## src/rtl/hazard_ctrl.sv

```systemverilog
// Pipeline hazard controller: load-use stall, taken-branch flush and data-memory wait freeze.
// A memory access that never completes escalates to a sticky ERROR state left only by reset.
module hazard_ctrl #(
  parameter int MEM_TIMEOUT = 255,
  parameter int STALL_CNT_W = 16
) (
  input  logic                   clk,
  input  logic                   rst_n,
  input  logic [2:0]             if_id_rs,
  input  logic [2:0]             if_id_rt,
  input  logic                   if_id_uses_rt,
  input  logic                   id_ex_mem_read,
  input  logic [2:0]             id_ex_rd,
  input  logic                   branch_taken,
  input  logic                   dmem_req,
  input  logic                   dmem_ready,
  output logic                   pc_write,
  output logic                   if_id_write,
  output logic                   id_ex_bubble,
  output logic                   if_id_flush,
  output logic                   pipe_freeze,
  output logic                   mem_timeout,
  output logic [STALL_CNT_W-1:0] stall_cycles
);

  typedef enum logic [1:0] {RUN = 2'd0, MEM_WAIT = 2'd1, ERROR = 2'd2} state_e;

  localparam logic [7:0] TIMEOUT = 8'(MEM_TIMEOUT);

  state_e                 r_state;
  logic [7:0]             r_wait_cnt;
  logic [STALL_CNT_W-1:0] r_stall_cycles;
  logic                   r_mem_timeout;
  logic                   w_freeze;
  logic                   w_load_use;

  always_comb begin
    w_freeze = 1'b1;
    case (r_state)
      RUN:      w_freeze = dmem_req & ~dmem_ready;
      MEM_WAIT: w_freeze = ~dmem_ready;
      default:  w_freeze = 1'b1;
    endcase
  end

  assign w_load_use = id_ex_mem_read & (id_ex_rd != 3'd0) &
                      ((id_ex_rd == if_id_rs) | (if_id_uses_rt & (id_ex_rd == if_id_rt)));

  // Outputs are forced to the held-pipeline pattern while reset is low, independent of clk.
  always_comb begin
    pc_write     = 1'b0;
    if_id_write  = 1'b0;
    id_ex_bubble = 1'b0;
    if_id_flush  = 1'b0;
    pipe_freeze  = 1'b0;
    if (rst_n) begin
      if (w_freeze) begin
        pipe_freeze  = 1'b1;
      end else if (branch_taken) begin
        pc_write     = 1'b1;
        if_id_write  = 1'b1;
        if_id_flush  = 1'b1;
        id_ex_bubble = 1'b1;
      end else if (w_load_use) begin
        id_ex_bubble = 1'b1;
      end else begin
        pc_write     = 1'b1;
        if_id_write  = 1'b1;
      end
    end
  end

  always_ff @(posedge clk or negedge rst_n) begin
    if (!rst_n) begin
      r_state        <= RUN;
      r_wait_cnt     <= 8'd0;
      r_stall_cycles <= '0;
      r_mem_timeout  <= 1'b0;
    end else begin
      if (!pc_write && (r_stall_cycles != '1))
        r_stall_cycles <= r_stall_cycles + STALL_CNT_W'(1);
      case (r_state)
        RUN: begin
          if (dmem_req && !dmem_ready) begin
            r_state    <= MEM_WAIT;
            r_wait_cnt <= 8'd1;
          end
        end
        MEM_WAIT: begin
          if (dmem_ready) begin
            r_state    <= RUN;
            r_wait_cnt <= 8'd0;
          end else if (r_wait_cnt == TIMEOUT) begin
            r_state       <= ERROR;
            r_mem_timeout <= 1'b1;
          end else begin
            r_wait_cnt <= r_wait_cnt + 8'd1;
          end
        end
        ERROR:   r_mem_timeout <= 1'b1;
        default: r_state <= RUN;
      endcase
    end
  end

  assign mem_timeout  = r_mem_timeout;
  assign stall_cycles = r_stall_cycles;

endmodule
```

## config.mk

```make
export PLATFORM = ihp-sg13g2
export DESIGN_NAME = hazard_ctrl
export DESIGN_NICKNAME = d
export VERILOG_FILES = /design/src/rtl/hazard_ctrl.sv
export SDC_FILE = /design/constraint.sdc
export NUM_CORES = 1
export LEC_CHECK = 0
export ABC_AREA = 1
export BUFFER_PORTS_ARGS = -buffer_cell sg13g2_buf_2
export CAP_MARGIN = 20
export CORE_MARGIN = 24
export CORE_UTILIZATION = 59
export CTS_CLUSTER_DIAMETER = 40
export DETAILED_ROUTE_END_ITERATION = 7
export HOLD_SLACK_MARGIN = 0.05
export PLACE_DENSITY = 0.87
export SKIP_LAST_GASP = 1
export SLEW_MARGIN = 20
export SYNTH_ARGS = -nofsm -noshare
export SYNTH_HDL_FRONTEND = slang
export SYNTH_SLANG_ARGS = --single-unit
```

## constraint.sdc

```tcl
create_clock -name clk -period 3.25 [get_ports clk]
set_input_delay 0.325 -clock clk [delete_from_list [all_inputs] [get_ports clk]]
set_output_delay 0.325 -clock clk [all_outputs]
set_load 0.01 [all_outputs]
```

# Word-level counts from Yosys, hierarchy flattened
# Cells that the tools add are included.
[totals] out_inout_bits=22 input_bits=16 wordCells=60 ff_bits=27
[classes] n_eq_ne=11 n_mux=25 n_addsub=2 n_reduce_logical=11 bitwise_logic=7
[op_table] cell="8-bit 2-to-1 mux" count=3
[op_table] cell="16-bit by 1-bit adder with 16-bit output, second input constant" count=1
[op_table] cell="16-bit != test, second input constant" count=1
[op_table] cell="8-bit one-hot mux with 2 select lines" count=1
[op_table] cell="1-bit 2-to-1 mux" count=15
[op_table] cell="3-bit AND reduction" count=3
[op_table] cell="8-bit by 1-bit adder with 8-bit output, second input constant" count=1
[op_table] cell="8-bit equality test, second input constant" count=1
[op_table] cell="3-bit equality test" count=2
[op_table] cell="2-bit 2-to-1 mux" count=3
[op_table] cell="2-bit != test, second input constant" count=3
[op_table] cell="3-bit != test, second input constant" count=2
[op_table] cell="2-bit one-hot mux with 3 select lines" count=1
[op_table] cell="1-bit bitwise AND" count=4
[op_table] cell="1-bit one-hot mux with 2 select lines" count=2
[op_table] cell="2-bit nonzero test" count=2
[op_table] cell="3-bit nonzero test" count=1
[op_table] cell="2-bit by 1-bit equality test with 1-bit output, second input constant" count=1
[op_table] cell="2-bit equality test, second input constant" count=1
[op_table] cell="1-bit logical AND" count=2
[op_table] cell="1-bit logical NOT" count=2
[op_table] cell="2-bit logical NOT" count=1
[op_table] cell="1-bit NOT" count=2
[op_table] cell="1-bit bitwise OR" count=1

# Depth between registers and ports, before layout
# Gate-level depths: netlist (run 1).
[logic_depth] ltp_word=10 depth_mapped=16

# Worst setup path before layout (run 1)
# OpenSTA, ideal clock, no wires.
[synth_timing] path_type="reg-to-reg" from="register r_stall_cycles[0] (netlist: stall_cycles[0])" to="register r_stall_cycles[4] (netlist: stall_cycles[4])" required_ns=3.132 slack_ns=1.621 n_path_buf=2 setup_ns=0.118 stages_incl_launch_ff=13 arrival_ns=1.510 cell_sequence="dfrbpq_1 nand2_2 nor3_2 nand4_1 nor3_2 nand3_1 nor3_2 nand3_1 buf_4 nand2_2 buf_8 nand2_1 nand2_1"
[synth_between] elab_chain_cells=2
[synth_rtl] item="from (decl)" line_no="32" source="logic [STALL_CNT_W-1:0] r_stall_cycles;"
[synth_rtl] item="from (signal assigned)" line_no="81" source="r_stall_cycles <= r_stall_cycles + STALL_CNT_W'(1);"
[synth_rtl] item="branches (longest 2 deep; another with 16-bit by 1-bit adder with 16-bit output)"
# Several ways; the timed one is not identified.
# A chain may end at the register's enable or synchronous reset.

# Final worst setup path (run 1)
[layout_timing] from="register r_stall_cycles[0] (netlist: stall_cycles[0])" to="register r_stall_cycles[1] (netlist: stall_cycles[1])"
# The elaborated chain is that of the path after synthesis.

==> results of run 1 <==
critical path: stages (launching register included):
cell,delay [ps]
sg13g2_dfrbpq_1,250
sg13g2_nand2_2,90
sg13g2_nor3_2,170
sg13g2_nand4_1,250
sg13g2_nor3_2,190
sg13g2_nand3_1,220
sg13g2_nor3_2,140
sg13g2_nand3_1,290
sg13g2_nand2_2,150
sg13g2_buf_1,190
sg13g2_nand2_1,90
sg13g2_nand2_1,40
report_power, final:
part	switching (mW)	internal (mW)	total, mW
clock	0.0681	0.0320	0.100
sequential	0.0284	0.495	0.523
combinational	0.0776	0.0647	0.142
layout by cell type, fill, tap and decap left out:
cell type	n
sg13g2_mux2_1	1
sg13g2_nand3b_1	1
sg13g2_nand4_1	2
sg13g2_nand3_1	20
sg13g2_nand2_2	3
sg13g2_a22oi_1	2
sg13g2_dfrbpq_1	27
sg13g2_nor2b_1	5
sg13g2_a21oi_1	7
sg13g2_xor2_1	3
sg13g2_buf_2	42
sg13g2_nand2_1	46
sg13g2_nor3_1	2
sg13g2_or2_1	1
sg13g2_buf_1	8
sg13g2_inv_1	31
sg13g2_o21ai_1	10
sg13g2_nor2_1	17
sg13g2_a21oi_2	1
sg13g2_a21o_1	2
sg13g2_xnor2_1	11
sg13g2_nor3_2	3
worst paths after layout:
| kind | to | startpoint | depth (start not counted) |
|---|---|---|---|
| setup / recovery | stall_cycles[1]$_DFFE_PN0P_ | stall_cycles[0]$_DFFE_PN0P_ | 11 |
| hold / removal | r_state[0]$_DFFE_PN0P_ | dmem_req | 3 |
| setup reg to reg | stall_cycles[1]$_DFFE_PN0P_ | stall_cycles[0]$_DFFE_PN0P_ | 11 |
| hold reg to reg | r_wait_cnt[7]$_DFFE_PN0P_ | r_wait_cnt[7]$_DFFE_PN0P_ | 2 |
| max in group asynchronous | stall_cycles[2]$_DFFE_PN0P_ | rst_n | 4 |
| min in group asynchronous | r_wait_cnt[4]$_DFFE_PN0P_ | rst_n | 2 |
layer usage:
metal,routed length (um),up-vias
Metal1,-,740
Metal2,2610,582
Metal5,0,-
Metal3,2201,34
Metal4,119,0
per-stage QoR:
stage          utilization  area, sq um  setup WS (ps)  hold WS, ps  total power, mW
2_1_floorplan            -         2818           1621        271.4           0.6154
3_3_place_gp        0.7129         3144           1275        283.8           0.6700
3_5_place_dp        0.7129         3144           1149        287.9           0.6774
4_1_cts             0.7244         3195           1107        292.4           0.7696
5_1_grt             0.7244         3195          811.0        295.5           0.8038
6_report            0.7244         3195           1063        292.8           0.7655
state kept, by name, indices dropped and copies added (netlist names):
name	cells
r_state	2
stall_cycles	16
mem_timeout	1
r_wait_cnt	8
logic make-up after synthesis:
logic type      Yosys count  share of synthesized area
buf+inv                  35                    0.08178
xor+xnor                 14                    0.07212
flops                    27                     0.4694
compound gates           22                    0.07660
mux                       1                   0.006439
simple gates            100                     0.2936
area by class of cell:
cell class / count / area [sq um]
clock buffer: 5 / 45.36
clock inverter: 1 / 5.443
fill: 227 / 1216
inverter: 30 / 163.3
multi-input combinational: 137 / 1265
sequential: 27 / 1323
timing repair buffer: 45 / 393.7
==> implementation parameters, run 1 <==
Parameter                              Value

Min path
  Worst min path class ... input pin to flip-flop

Timing
  Setup violations, final ... 0
  RSZ-0062 raised after global routing ... false
  Final worst path period share ... 0.6729
  Total negative slack ... 0 ps
  Max Fclk ... 457.3 MHz
  Final count of hold timing violations ... 0
  Pins over their fanout limit ... 0
  Final worst path period need ... 2187 ps
  Headroom to the max-slew limit ... 0.8664
  Worst clock skew ... 15.29 ps
  Pins over their slew limit ... 0
  Worst-Margin Slew ... 335.0 ps

Clocking
  Num Clock Sinks ... 27
  Post-cts gate resize count ... 0
  Number of buffers added by the clock tree synthesis step ... 5
  Number of H-tree levels ... 2
  Root buffer selected by CTS ... sg13g2_buf_2
  Clock latency of the later-clocked register in the worst-skew pair ... 220 ps
  Max Root-Sink Buffers ... 2
  Clk slew on worst S/H paths ... 80 ps
  CTS tree ... built
  Hold Buf Count CTS ... 0
  Count of buffers added by post-CTS timing repair for setup ... 0

Global routing
  Largest net degree at the start of global routing ... 9
  Number of antenna violations at the first check in global routing ... 0
  GR Util Metal3 ... 0.08133
  GR peak layer ... Metal2
  Global-route track usage on Metal2 ... 0.1354
  All-Layer GR Usage ... 0.05260
  Vias in the first global route ... 1,337
  First-pass GRT wire length ... 8164 um
  Metal4 Resource Use GR ... 0
  Residual overflow from global routing ... 0

Power
  Pleak ... 88.09 nW
  Max IR drop VDD ... 4.274 mV
  Power density over cell area ... 239.6 nW/um^2

Detailed routing
  Via-per-instance ratio ... 5.535
  Number of nets with antenna violations after detailed routing ... 0
  Wire length after detailed routing ... 4931 um
  Residual DRC count ... 0
  First-iteration detailed-routing DRC count ... 153
  Router iterations before antenna repair ... 4
  Final routed wire length divided by cell count ... 20.13 um
  Count of vias placed by the detailed router ... 1,356

Logic synthesis
  Mapped Nets ... 215
  Ys flop type ... sg13g2_dfrbpq_1
  Flip-flop and latch count after synthesis ... 27
  Area contributors post-synth ... sg13g2_dfrbpq_1 47%, sg13g2_nand2_1 12%, sg13g2_nand3_1 6.4%
  Number of standard cells after synthesis ... 199
  Most numerous cell in the Yosys netlist ... sg13g2_nand2_1
  Number of warnings printed during yosys synthesis ... 1
  Biggest area consumer among synthesized cells ... sg13g2_dfrbpq_1
  Share of the synthesized area in the top cell type ... 0.4694
  Sequential cell area fraction in the yosys report ... 0.4694
  Post-Synthesis Mean Instance Area ... 14.16 sq um
  Area of the mapped netlist ... 2818 sq um
  Number of distinct standard cells referenced by the synthesized netlist ... 23
  Most frequent cells after synthesis ... 46 x sg13g2_nand2_1, 30 x sg13g2_inv_1, 27 x sg13g2_dfrbpq_1

Floorplan
  Area inside the core boundary ... 4411 sq um
  Starting utilization of the core area ... 0.6388
  Number of tapcells ... 0
  Area of the die ... 13,710 sq um
  # rows ... 17
  Die height ... 117.1 um
  Top-level port count ... 38
  Die Span X ... 117.1 um

Worst setup path
  Worst setup EP type ... flip-flop
  Peak fanout along the critical path ... 8
  Critical path startpoint category ... flip-flop
  Category of the critical setup timing path ... flip-flop to flip-flop
  Required time worst endpoint ... 3340 ps
  Reg2Reg Setup Slack ... 1060 ps
  Data arrival time of the critical path ... 2270 ps

Cells and area
  Nets ... 262
  Number of standard cells in the layout, taps in and fillers out ... 245
  Share of final-layout standard cells stronger than drive strength 1 ... 0.2000
  Synthesis-to-finish area growth ... 13.39%
  Antenna diodes ... 0

Place
  Count of input and output buffers ... 37
  Cell count after placement ... 239
  Final weighted congestion in routability-driven placement ... 0.5551
  DP Wirelength ... 4069 um

Status
  Run status ... completed

Job
  Number of violations of the max-capacitance limit ... 0
(Power assumes the default switching activity.)
==> run 2, diff against run 1 <==
--- a/config.mk
+++ b/config.mk
@@ -5,15 +5,15 @@
 export SDC_FILE = /design/constraint.sdc
 export NUM_CORES = 1
 export LEC_CHECK = 0
-export ABC_AREA = 1
+export ABC_AREA = 0
 export BUFFER_PORTS_ARGS = -buffer_cell sg13g2_buf_2
 export CAP_MARGIN = 20
 export CORE_MARGIN = 24
-export CORE_UTILIZATION = 59
+export CORE_UTILIZATION = 53
 export CTS_CLUSTER_DIAMETER = 40
 export DETAILED_ROUTE_END_ITERATION = 7
 export HOLD_SLACK_MARGIN = 0.05
-export PLACE_DENSITY = 0.87
+export PLACE_DENSITY = 0.8
 export SKIP_LAST_GASP = 1
 export SLEW_MARGIN = 20
 export SYNTH_ARGS = -nofsm -noshare
==> constraint.sdc (replaced) <==
create_clock -name clk -period 2.2 [get_ports clk]
set_input_delay 0.22 -clock clk [delete_from_list [all_inputs] [get_ports clk]]
set_output_delay 0.22 -clock clk [all_outputs]
set_load 0.01 [all_outputs]
==> run 2 against run 1 <==
  * Final area shrank 6.2%
  * Die area grew 1.4%
  * Register-to-register slack lost 460 ps
  * Hold slack lost 13 ps
  * Via count shrank 8.8%
  * Synthesized cell count shrank 23%
  * Critical path type unchanged
==> implementation parameters, run 2 <==
Parameter                              Value

Logic synthesis
  Ys flop type ... sg13g2_dfrbpq_1
  Most frequent cells after synthesis ... 27 x sg13g2_dfrbpq_1, 14 x sg13g2_inv_1, 13 x sg13g2_nand2_1, 13 x sg13g2_o21ai_1, 12 x sg13g2_xnor2_1
  Biggest area consumer among synthesized cells ... sg13g2_dfrbpq_1
  Flip-flop and latch count after synthesis ... 27 (unchanged)
  Mapped Nets ... 169 (-21%)
  Number of warnings printed during yosys synthesis ... 1 (unchanged)
  Area contributors post-synth ... sg13g2_dfrbpq_1 51%, sg13g2_xnor2_1 6.7%, sg13g2_o21ai_1 4.6%
  Synthesized-area fraction occupied by ao, oa, aoi and oai cells ... 0.09381 (+0.01721)
  Simple-gate share of the synthesized area ... 0.2157 (-0.07794)
  Mux cell area share after synthesis ... 0.02101 (+0.01457)
  Share of the synthesized area in the top cell type ... 0.5105 (+0.04109)
  Most numerous cell in the Yosys netlist ... sg13g2_dfrbpq_1
  Largest family of logic cells by synthesized area ... simple AND/OR/NAND/NOR gates
  Post-Synthesis Mean Instance Area ... 16.93 sq um (+20%)
  Area of the mapped netlist ... 2591 sq um (-8.0%)
  Number of distinct standard cells referenced by the synthesized netlist ... 29 (+26%)
  Xor and xnor area share after synthesis ... 0.1120 (+0.03993)
  Number of standard cells after synthesis ... 153 (-23%)
  Sequential cell area fraction in the yosys report ... 0.5105 (+0.04109)

Cells and area
  Nets ... 214 (-18%)
  Share of final-layout standard cells stronger than drive strength 1 ... 0.2386 (+0.03858)
  Leading cell type in the layout, fill and taps excluded ... sg13g2_buf_2
  Synthesis-to-finish area growth ... 15.62%
  Most frequent cells in the layout ... 37 x sg13g2_buf_2, 27 x sg13g2_dfrbpq_1, 15 x sg13g2_inv_1
  Flip-flop count of the largest register, all copies and words added ... 16 (unchanged)
  Antenna diodes ... 0 (unchanged)
  Count of fill cells added during filler insertion ... 214 (-5.7%)

Worst setup path
  Buffers & Inverters on Critical Path ... 1 (unchanged)
  Longest individual stage delay on the worst path ... 250 ps (-40 ps)
  Worst setup EP type ... flip-flop
  Dominant cell type by count on the critical path ... sg13g2_nand4_1
  CP max stage cell ... sg13g2_nand4_1
  Category of the critical setup timing path ... flip-flop to flip-flop
  Data arrival time of the critical path ... 1670 ps (-600 ps)
  Cell Chain, Critical Path ... nand4_1 -> nor4_2 -> nand4_1 -> o21ai_1 -> buf_1 -> nor3_1 -> xor2_1
  Kind of cell with the highest combined delay on the critical path ... simple AND/OR/NAND/NOR gates
  Critical path startpoint category ... flip-flop
  Peak fanout along the critical path ... 8 (unchanged)
  Required time worst endpoint ... 2270 ps (-1070 ps)

Floorplan
  Starting utilization of the core area ... 0.5793 (-0.05952)
  Area of the die ... 13,910 sq um (+1.4%)
  Number of tapcells ... 0 (unchanged)
  Area inside the core boundary ... 4473 sq um (+1.4%)
  Die height ... 117.9 um (+0.70%)
  Top-level port count ... 38 (unchanged)
  # rows ... 17 (unchanged)
  Die Span X ... 117.9 um (+0.70%)

Detailed routing
  First-iteration detailed-routing DRC count ... 75 (-51%)
  Final routed wire length divided by cell count ... 25.07 um (+25%)
  Metal3 wirelength from detailed routing ... 2256 um (+2.5%)
  Metal4 wire len ... 100 um (-16%)
  Number of nets with antenna violations after detailed routing ... 0 (unchanged)
  Wire length after detailed routing ... 4939 um (+0.16%)
  Count of vias placed by the detailed router ... 1,237 (-8.8%)
  Routed length on Metal2 ... 2582 um (-1.1%)
  Via-per-instance ratio ... 6.279 (+13%)
  Router iterations before antenna repair ... 4 (unchanged)
  Residual DRC count ... 0 (unchanged)

Power
  Pleak ... 110.0 nW (+25%)
  Design internal power ... 744.8 uW (+26%)
  Fraction of power spent switching nets ... 0.1409 (-0.08662)
  Net switching power ... 122.2 uW (-30%)
  Power share of the combinational group ... 0.039 (-0.147)
  Power share of the sequential group ... 0.745 (+0.062)
  Power density over cell area ... 289.5 nW/um^2 (+21%)
  Max IR drop VDD ... 2.564 mV (-40%)
  PnR Total Power ... 867.1 uW (+13%)
  Clock group share of total power ... 0.216 (+0.085)

Timing
  Setup violations, final ... 0 (unchanged)
  Worst clock skew ... 2.933 ps (-12.36 ps)
  Pins over their slew limit ... 0 (unchanged)
  Final count of hold timing violations ... 0 (unchanged)
  Total negative slack ... 0 ps (unchanged)
  Headroom to the max-slew limit ... 0.8848 (+0.01838)
  Pins over their fanout limit ... 0 (unchanged)
  Final worst path period share ... 0.7267 (+0.05385)
  Final worst path period need ... 1599 ps (-588.0 ps)
  Worst-Margin Slew ... 288.9 ps (-46.09 ps)
  RSZ-0062 raised after global routing ... false
  Max Fclk ... 625.5 MHz (+37%)

Clocking
  Post-cts gate resize count ... 0 (unchanged)
  Clk slew on worst S/H paths ... 50 ps (-30 ps)
  Count of buffers added by post-CTS timing repair for setup ... 0 (unchanged)
  Number of H-tree levels ... 2 (unchanged)
  CTS tree ... built
  Hold Buf Count CTS ... 0 (unchanged)
  Max Root-Sink Buffers ... 2 (unchanged)
  Number of buffers added by the clock tree synthesis step ... 5 (unchanged)
  Root buffer selected by CTS ... sg13g2_buf_4
  Clock latency of the later-clocked register in the worst-skew pair ... 190 ps (-30 ps)
  Num Clock Sinks ... 27 (unchanged)

Min path
  Worst min path class ... input pin to flip-flop

Global routing
  Residual overflow from global routing ... 0 (unchanged)
  Number of antenna violations at the first check in global routing ... 0 (unchanged)
  First-pass GRT wire length ... 7783 um (-4.7%)
  Vias in the first global route ... 1,232 (-7.9%)
  All-Layer GR Usage ... 0.05094 (-0.001658)
  Largest net degree at the start of global routing ... 9 (unchanged)

Place
  Final weighted congestion in routability-driven placement ... 0.5763 (+3.8%)
  Count of input and output buffers ... 37 (unchanged)
  DP Wirelength ... 4084 um (+0.38%)

Job
  Number of violations of the max-capacitance limit ... 0 (unchanged)

Status
  Run status ... completed
## run 2: cell types whose count changed after synthesis, sizes merged, moves of 3 or more
cell / before / now
inv: 30 / 14
nand2: 49 / 13
nand3: 20 / 9
nand4: 2 / 5
nor2: 17 / 10
nor2b: 5 / 1
o21ai: 10 / 13
xor2: 3 / 8
## run 2: cells by family after synthesis
group | count (synthesis)
AND/OR/NAND/NOR | 59
XOR/XNOR | 20
AO/OA/AOI/OAI | 26
multiplexers | 3
buffers and inverters | 18
flip-flops | 27
## run 2: power by group through the flow
stage                     combinational, mW  sequential (mW)  clock [mW]
after floorplan                      0.0115            0.654           0
after global placement               0.0314            0.654           0
after detailed placement             0.0333            0.655           0
after CTS                            0.0335            0.646       0.190
after global routing                 0.0369            0.645       0.209
final                                0.0335            0.646       0.188
## run 2: through the flow
stage | worst slack [ps] | instance area (sq um) | instances | hold WS, ps | utilization
after floorplan | 917.7 | 2591 | 153 | 269.9 | -
after global placement | 679.0 | 2918 | 191 | 277.5 | 0.6523
after global routing | 472.3 | 2996 | 197 | 261.2 | 0.6698
after CTS | 606.5 | 2996 | 197 | 271.3 | 0.6698
after detailed placement | 613.0 | 2918 | 191 | 282.3 | 0.6523
final | 601.2 | 2996 | 197 | 279.9 | 0.6698
## run 2: cell type report
class                      count  area (sq um)  area share
sequential                    27          1323      0.4416
multi-input combinational    108          1147      0.3828
timing repair buffer          42         372.0      0.1242
inverter                      14         76.20     0.02544
clock buffer                   5         72.58     0.02423
clock inverter                 1         5.443    0.001817
## run 2: final timing paths
| path | slack [ps] | start | cells past startpoint | to |
|---|---|---|---|---|
| setup / recovery | 600 | stall_cycles[2]$_DFFE_PN0P_ | 7 | stall_cycles[7]$_DFFE_PN0P_ |
| hold / removal | 280 | dmem_ready | 3 | r_wait_cnt[0]$_DFFE_PN0P_ |
| setup reg to reg | 600 | stall_cycles[2]$_DFFE_PN0P_ | 7 | stall_cycles[7]$_DFFE_PN0P_ |
| hold reg to reg | 300 | stall_cycles[8]$_DFFE_PN0P_ | 1 | stall_cycles[8]$_DFFE_PN0P_ |
| max in group asynchronous | 1480 | rst_n | 3 | stall_cycles[6]$_DFFE_PN0P_ |
| min in group asynchronous | 420 | rst_n | 2 | stall_cycles[4]$_DFFE_PN0P_ |
## run 2: routing by layer
metal   GRT usage  vias up  share of wire
Metal5          0        -              0
Metal4          0        0          0.020
Metal3    0.08044       27           0.46
Metal2     0.1289      580           0.52
Metal1          -      630              -
## run 2: worst reg2reg max path, stage delays in order, from the launching register on
cell and delay, ps:
sg13g2_dfrbpq_1 230, sg13g2_nand4_1 250, sg13g2_nor4_2 250, sg13g2_nand4_1 160, sg13g2_o21ai_1 160, sg13g2_buf_1 250
sg13g2_nor3_1 80, sg13g2_xor2_1 110
==> run 3, diff against run 2 <==
==> constraint.sdc (replaced) <==
create_clock -name clk -period 1.6 [get_ports clk]
set_input_delay 0.16 -clock clk [delete_from_list [all_inputs] [get_ports clk]]
set_output_delay 0.16 -clock clk [all_outputs]
set_load 0.01 [all_outputs]
==> run 3 against run 2 <==
  * Via count shrank 0.97%
  * Die area is the same
  * Critical path depth is the same
  * Hold slack lost 82 ps
  * Register-to-register slack lost 370 ps
  * Final area grew 0.97%
  * Wire length grew 2.8%
  * Clock power grew 38%
  * Combinational power grew 34%
  * Clock skew shrank 1.1 ps
  * Largest cell class unchanged
  * Highest routed layer unchanged
==> implementation parameters, run 3 (synthesis results as in run 2) <==
Parameter                              Value

Status
  Run status ... completed

Detailed routing
  Router iterations before antenna repair ... 4 (unchanged)
  Routed length on Metal2 ... 2638 um (+2.2%)
  Residual DRC count ... 0 (unchanged)
  Number of nets with antenna violations after detailed routing ... 0 (unchanged)
  Count of vias placed by the detailed router ... 1,225 (-0.97%)
  Wire length after detailed routing ... 5077 um (+2.8%)
  Max Used Layer ... Metal4
  Metal4 wire len ... 140 um (+40%)
  Metal3 wirelength from detailed routing ... 2298 um (+1.9%)
  Final routed wire length divided by cell count ... 25.39 um (+1.3%)
  Via-per-instance ratio ... 6.125 (-2.5%)
  First-iteration detailed-routing DRC count ... 88 (+17%)

Worst setup path
  Critical path startpoint category ... flip-flop
  Required time worst endpoint ... 1670 ps (-600 ps)
  Worst reg2reg endpoint ... stall_cycles[2]$_DFFE_PN0P_
  Peak fanout along the critical path ... 8 (unchanged)
  Data arrival time of the critical path ... 1440 ps (-230 ps)
  Worst reg-to-reg path cell count ... 7 (unchanged)
  Reg-to-reg startpoint ... stall_cycles[0]$_DFFE_PN0P_
  Reg2Reg Setup Slack ... 230 ps (-370 ps)
  Worst setup EP type ... flip-flop
  Category of the critical setup timing path ... flip-flop to flip-flop
  Origin of the worst setup path ... stall_cycles[0]$_DFFE_PN0P_

Global routing
  Vias in the first global route ... 1,235 (+0.24%)
  Residual overflow from global routing ... 0 (unchanged)
  All-Layer GR Usage ... 0.05379 (+0.002850)
  Largest net degree at the start of global routing ... 9 (unchanged)
  Number of antenna violations at the first check in global routing ... 0 (unchanged)
  First-pass GRT wire length ... 8244 um (+5.9%)

Timing
  RSZ-0062 raised after global routing ... false
  Headroom to the max-slew limit ... 0.9037 (+0.01887)
  Final worst path period need ... 1370 ps (-228.6 ps)
  Final worst path period share ... 0.8564 (+0.1297)
  Final critical-path setup slack ... 229.8 ps (-371.4 ps)
  Pins over their slew limit ... 0 (unchanged)
  Max Fclk ... 729.8 MHz (+17%)
  Setup violations, final ... 0 (unchanged)
  Pins over their fanout limit ... 0 (unchanged)
  Worst-Margin Slew ... 241.6 ps (-47.32 ps)
  Worst clock skew ... 1.789 ps (-1.145 ps)
  Total negative slack ... 0 ps (unchanged)
  Final count of hold timing violations ... 0 (unchanged)

Power
  Power density over cell area ... 394.5 nW/um^2 (+36%)
  Max IR drop VDD ... 3.872 mV (+51%)
  Pleak ... 105.4 nW (-4.1%)
  PnR Total Power ... 1.193 mW (+38%)

Cells and area
  Leading cell type in the layout, fill and taps excluded ... sg13g2_buf_2
  Nets ... 217 (+1.4%)
  Antenna diodes ... 0 (unchanged)
  Core Util, Final ... 0.6763 (+0.006491)
  Share of final-layout standard cells stronger than drive strength 1 ... 0.2400 (+0.001421)
  Count of fill cells added during filler insertion ... 227 (+6.1%)
  Synthesis-to-finish area growth ... 16.74%
  Most frequent cells in the layout ... 37 x sg13g2_buf_2, 27 x sg13g2_dfrbpq_1, 15 x sg13g2_inv_1
  Fin area ... 3025 sq um (+0.97%)
  Flip-flop count of the largest register, all copies and words added ... 16 (unchanged)

Floorplan
  Number of tapcells ... 0 (unchanged)
  Area of the die ... 13,910 sq um (unchanged)
  Die Span X ... 117.9 um (unchanged)
  Die height ... 117.9 um (unchanged)
  # rows ... 17 (unchanged)
  Starting utilization of the core area ... 0.5793 (unchanged)
  Area inside the core boundary ... 4473 sq um (unchanged)
  Top-level port count ... 38 (unchanged)

Clocking
  Root buffer selected by CTS ... sg13g2_buf_4
  Number of H-tree levels ... 2 (unchanged)
  Clk slew on worst S/H paths ... 50 ps (about the same)
  Clock latency of the later-clocked register in the worst-skew pair ... 200 ps (about the same)
  Max Root-Sink Buffers ... 2 (unchanged)
  Hold Buf Count CTS ... 0 (unchanged)
  Num Clock Sinks ... 27 (unchanged)
  Number of buffers added by the clock tree synthesis step ... 5 (unchanged)
  CTS tree ... built

Place
  Count of input and output buffers ... 37 (unchanged)
  Post-placement worst setup slack ... 97.20 ps (-515.8 ps)
  Final weighted congestion in routability-driven placement ... 0.5755 (-0.14%)
  DP Wirelength ... 4120 um (+0.87%)
  Cell area after placement ... 2925 sq um (+0.25%)

Job
  Number of violations of the max-capacitance limit ... 0 (unchanged)

Min path
  Worst min path class ... input pin to asynchronous set/reset pin
run 3: cell count changes in the layout (fill, tap and decap cells not counted):
cell / previous run / this run
sg13g2_buf_1: 5 / 7
sg13g2_buf_4: 5 / 6
run 3: power breakdown:
group          total [mW]  internal, mW  switching [mW]
clock               0.260         0.118           0.142
sequential          0.888         0.886         0.00289
combinational      0.0449        0.0207          0.0242
total                1.19          1.02           0.169
run 3: per-stage QoR:
stage	hold slack [ps]	cells
finish	197.4	200
global route	193.5	200
CTS	197.2	198
detailed placement	286.2	192
global placement	278.4	192
floorplan	257.0	153
run 3: layout make-up:
cell class	instances	area (sq um)	share of cell area
multi-input combinational	108	1147	0.3791
sequential	27	1323	0.4373
timing repair buffer	45	401.0	0.1326
clock buffer	5	72.58	0.02400
clock inverter	1	5.443	0.001800
inverter	14	76.20	0.02520
run 3: how the worst max path moves through the flow:
stage	to	slack (ps)	depth (start not counted)
finish	stall_cycles[2]$_DFFE_PN0P_	230	7
global placement	stall_cycles[2]$_DFFE_PN0P_	200	7
CTS	stall_cycles[2]$_DFFE_PN0P_	80	7
detailed placement	stall_cycles[2]$_DFFE_PN0P_	100	7
floorplan	stall_cycles[5]$_DFFE_PN0P_	320	7
global route	stall_cycles[2]$_DFFE_PN0P_	70	7
run 3: metal layers:
layer   global-route usage  vias to the layer above
Metal1                   -                      638
Metal2              0.1403                      549
Metal3             0.08173                       38
Metal4                   0                        0
Metal5                   0                        -
run 3: what timing repair did:
action                                 4_1_cts  5_1_grt
resized for setup                            0        2
endpoints found under the hold margin        0        0
setup endpoints to repair                    0        8
setup buffers                                0        2
run 3: critical path, stage by stage (launching register included):
cell	delay (ps)
sg13g2_dfrbpq_1	250
sg13g2_nand4_1	160
sg13g2_nor4_2	230
sg13g2_nand4_1	150
sg13g2_o21ai_1	110
sg13g2_buf_4	180
sg13g2_nor3_1	50
sg13g2_xor2_1	110
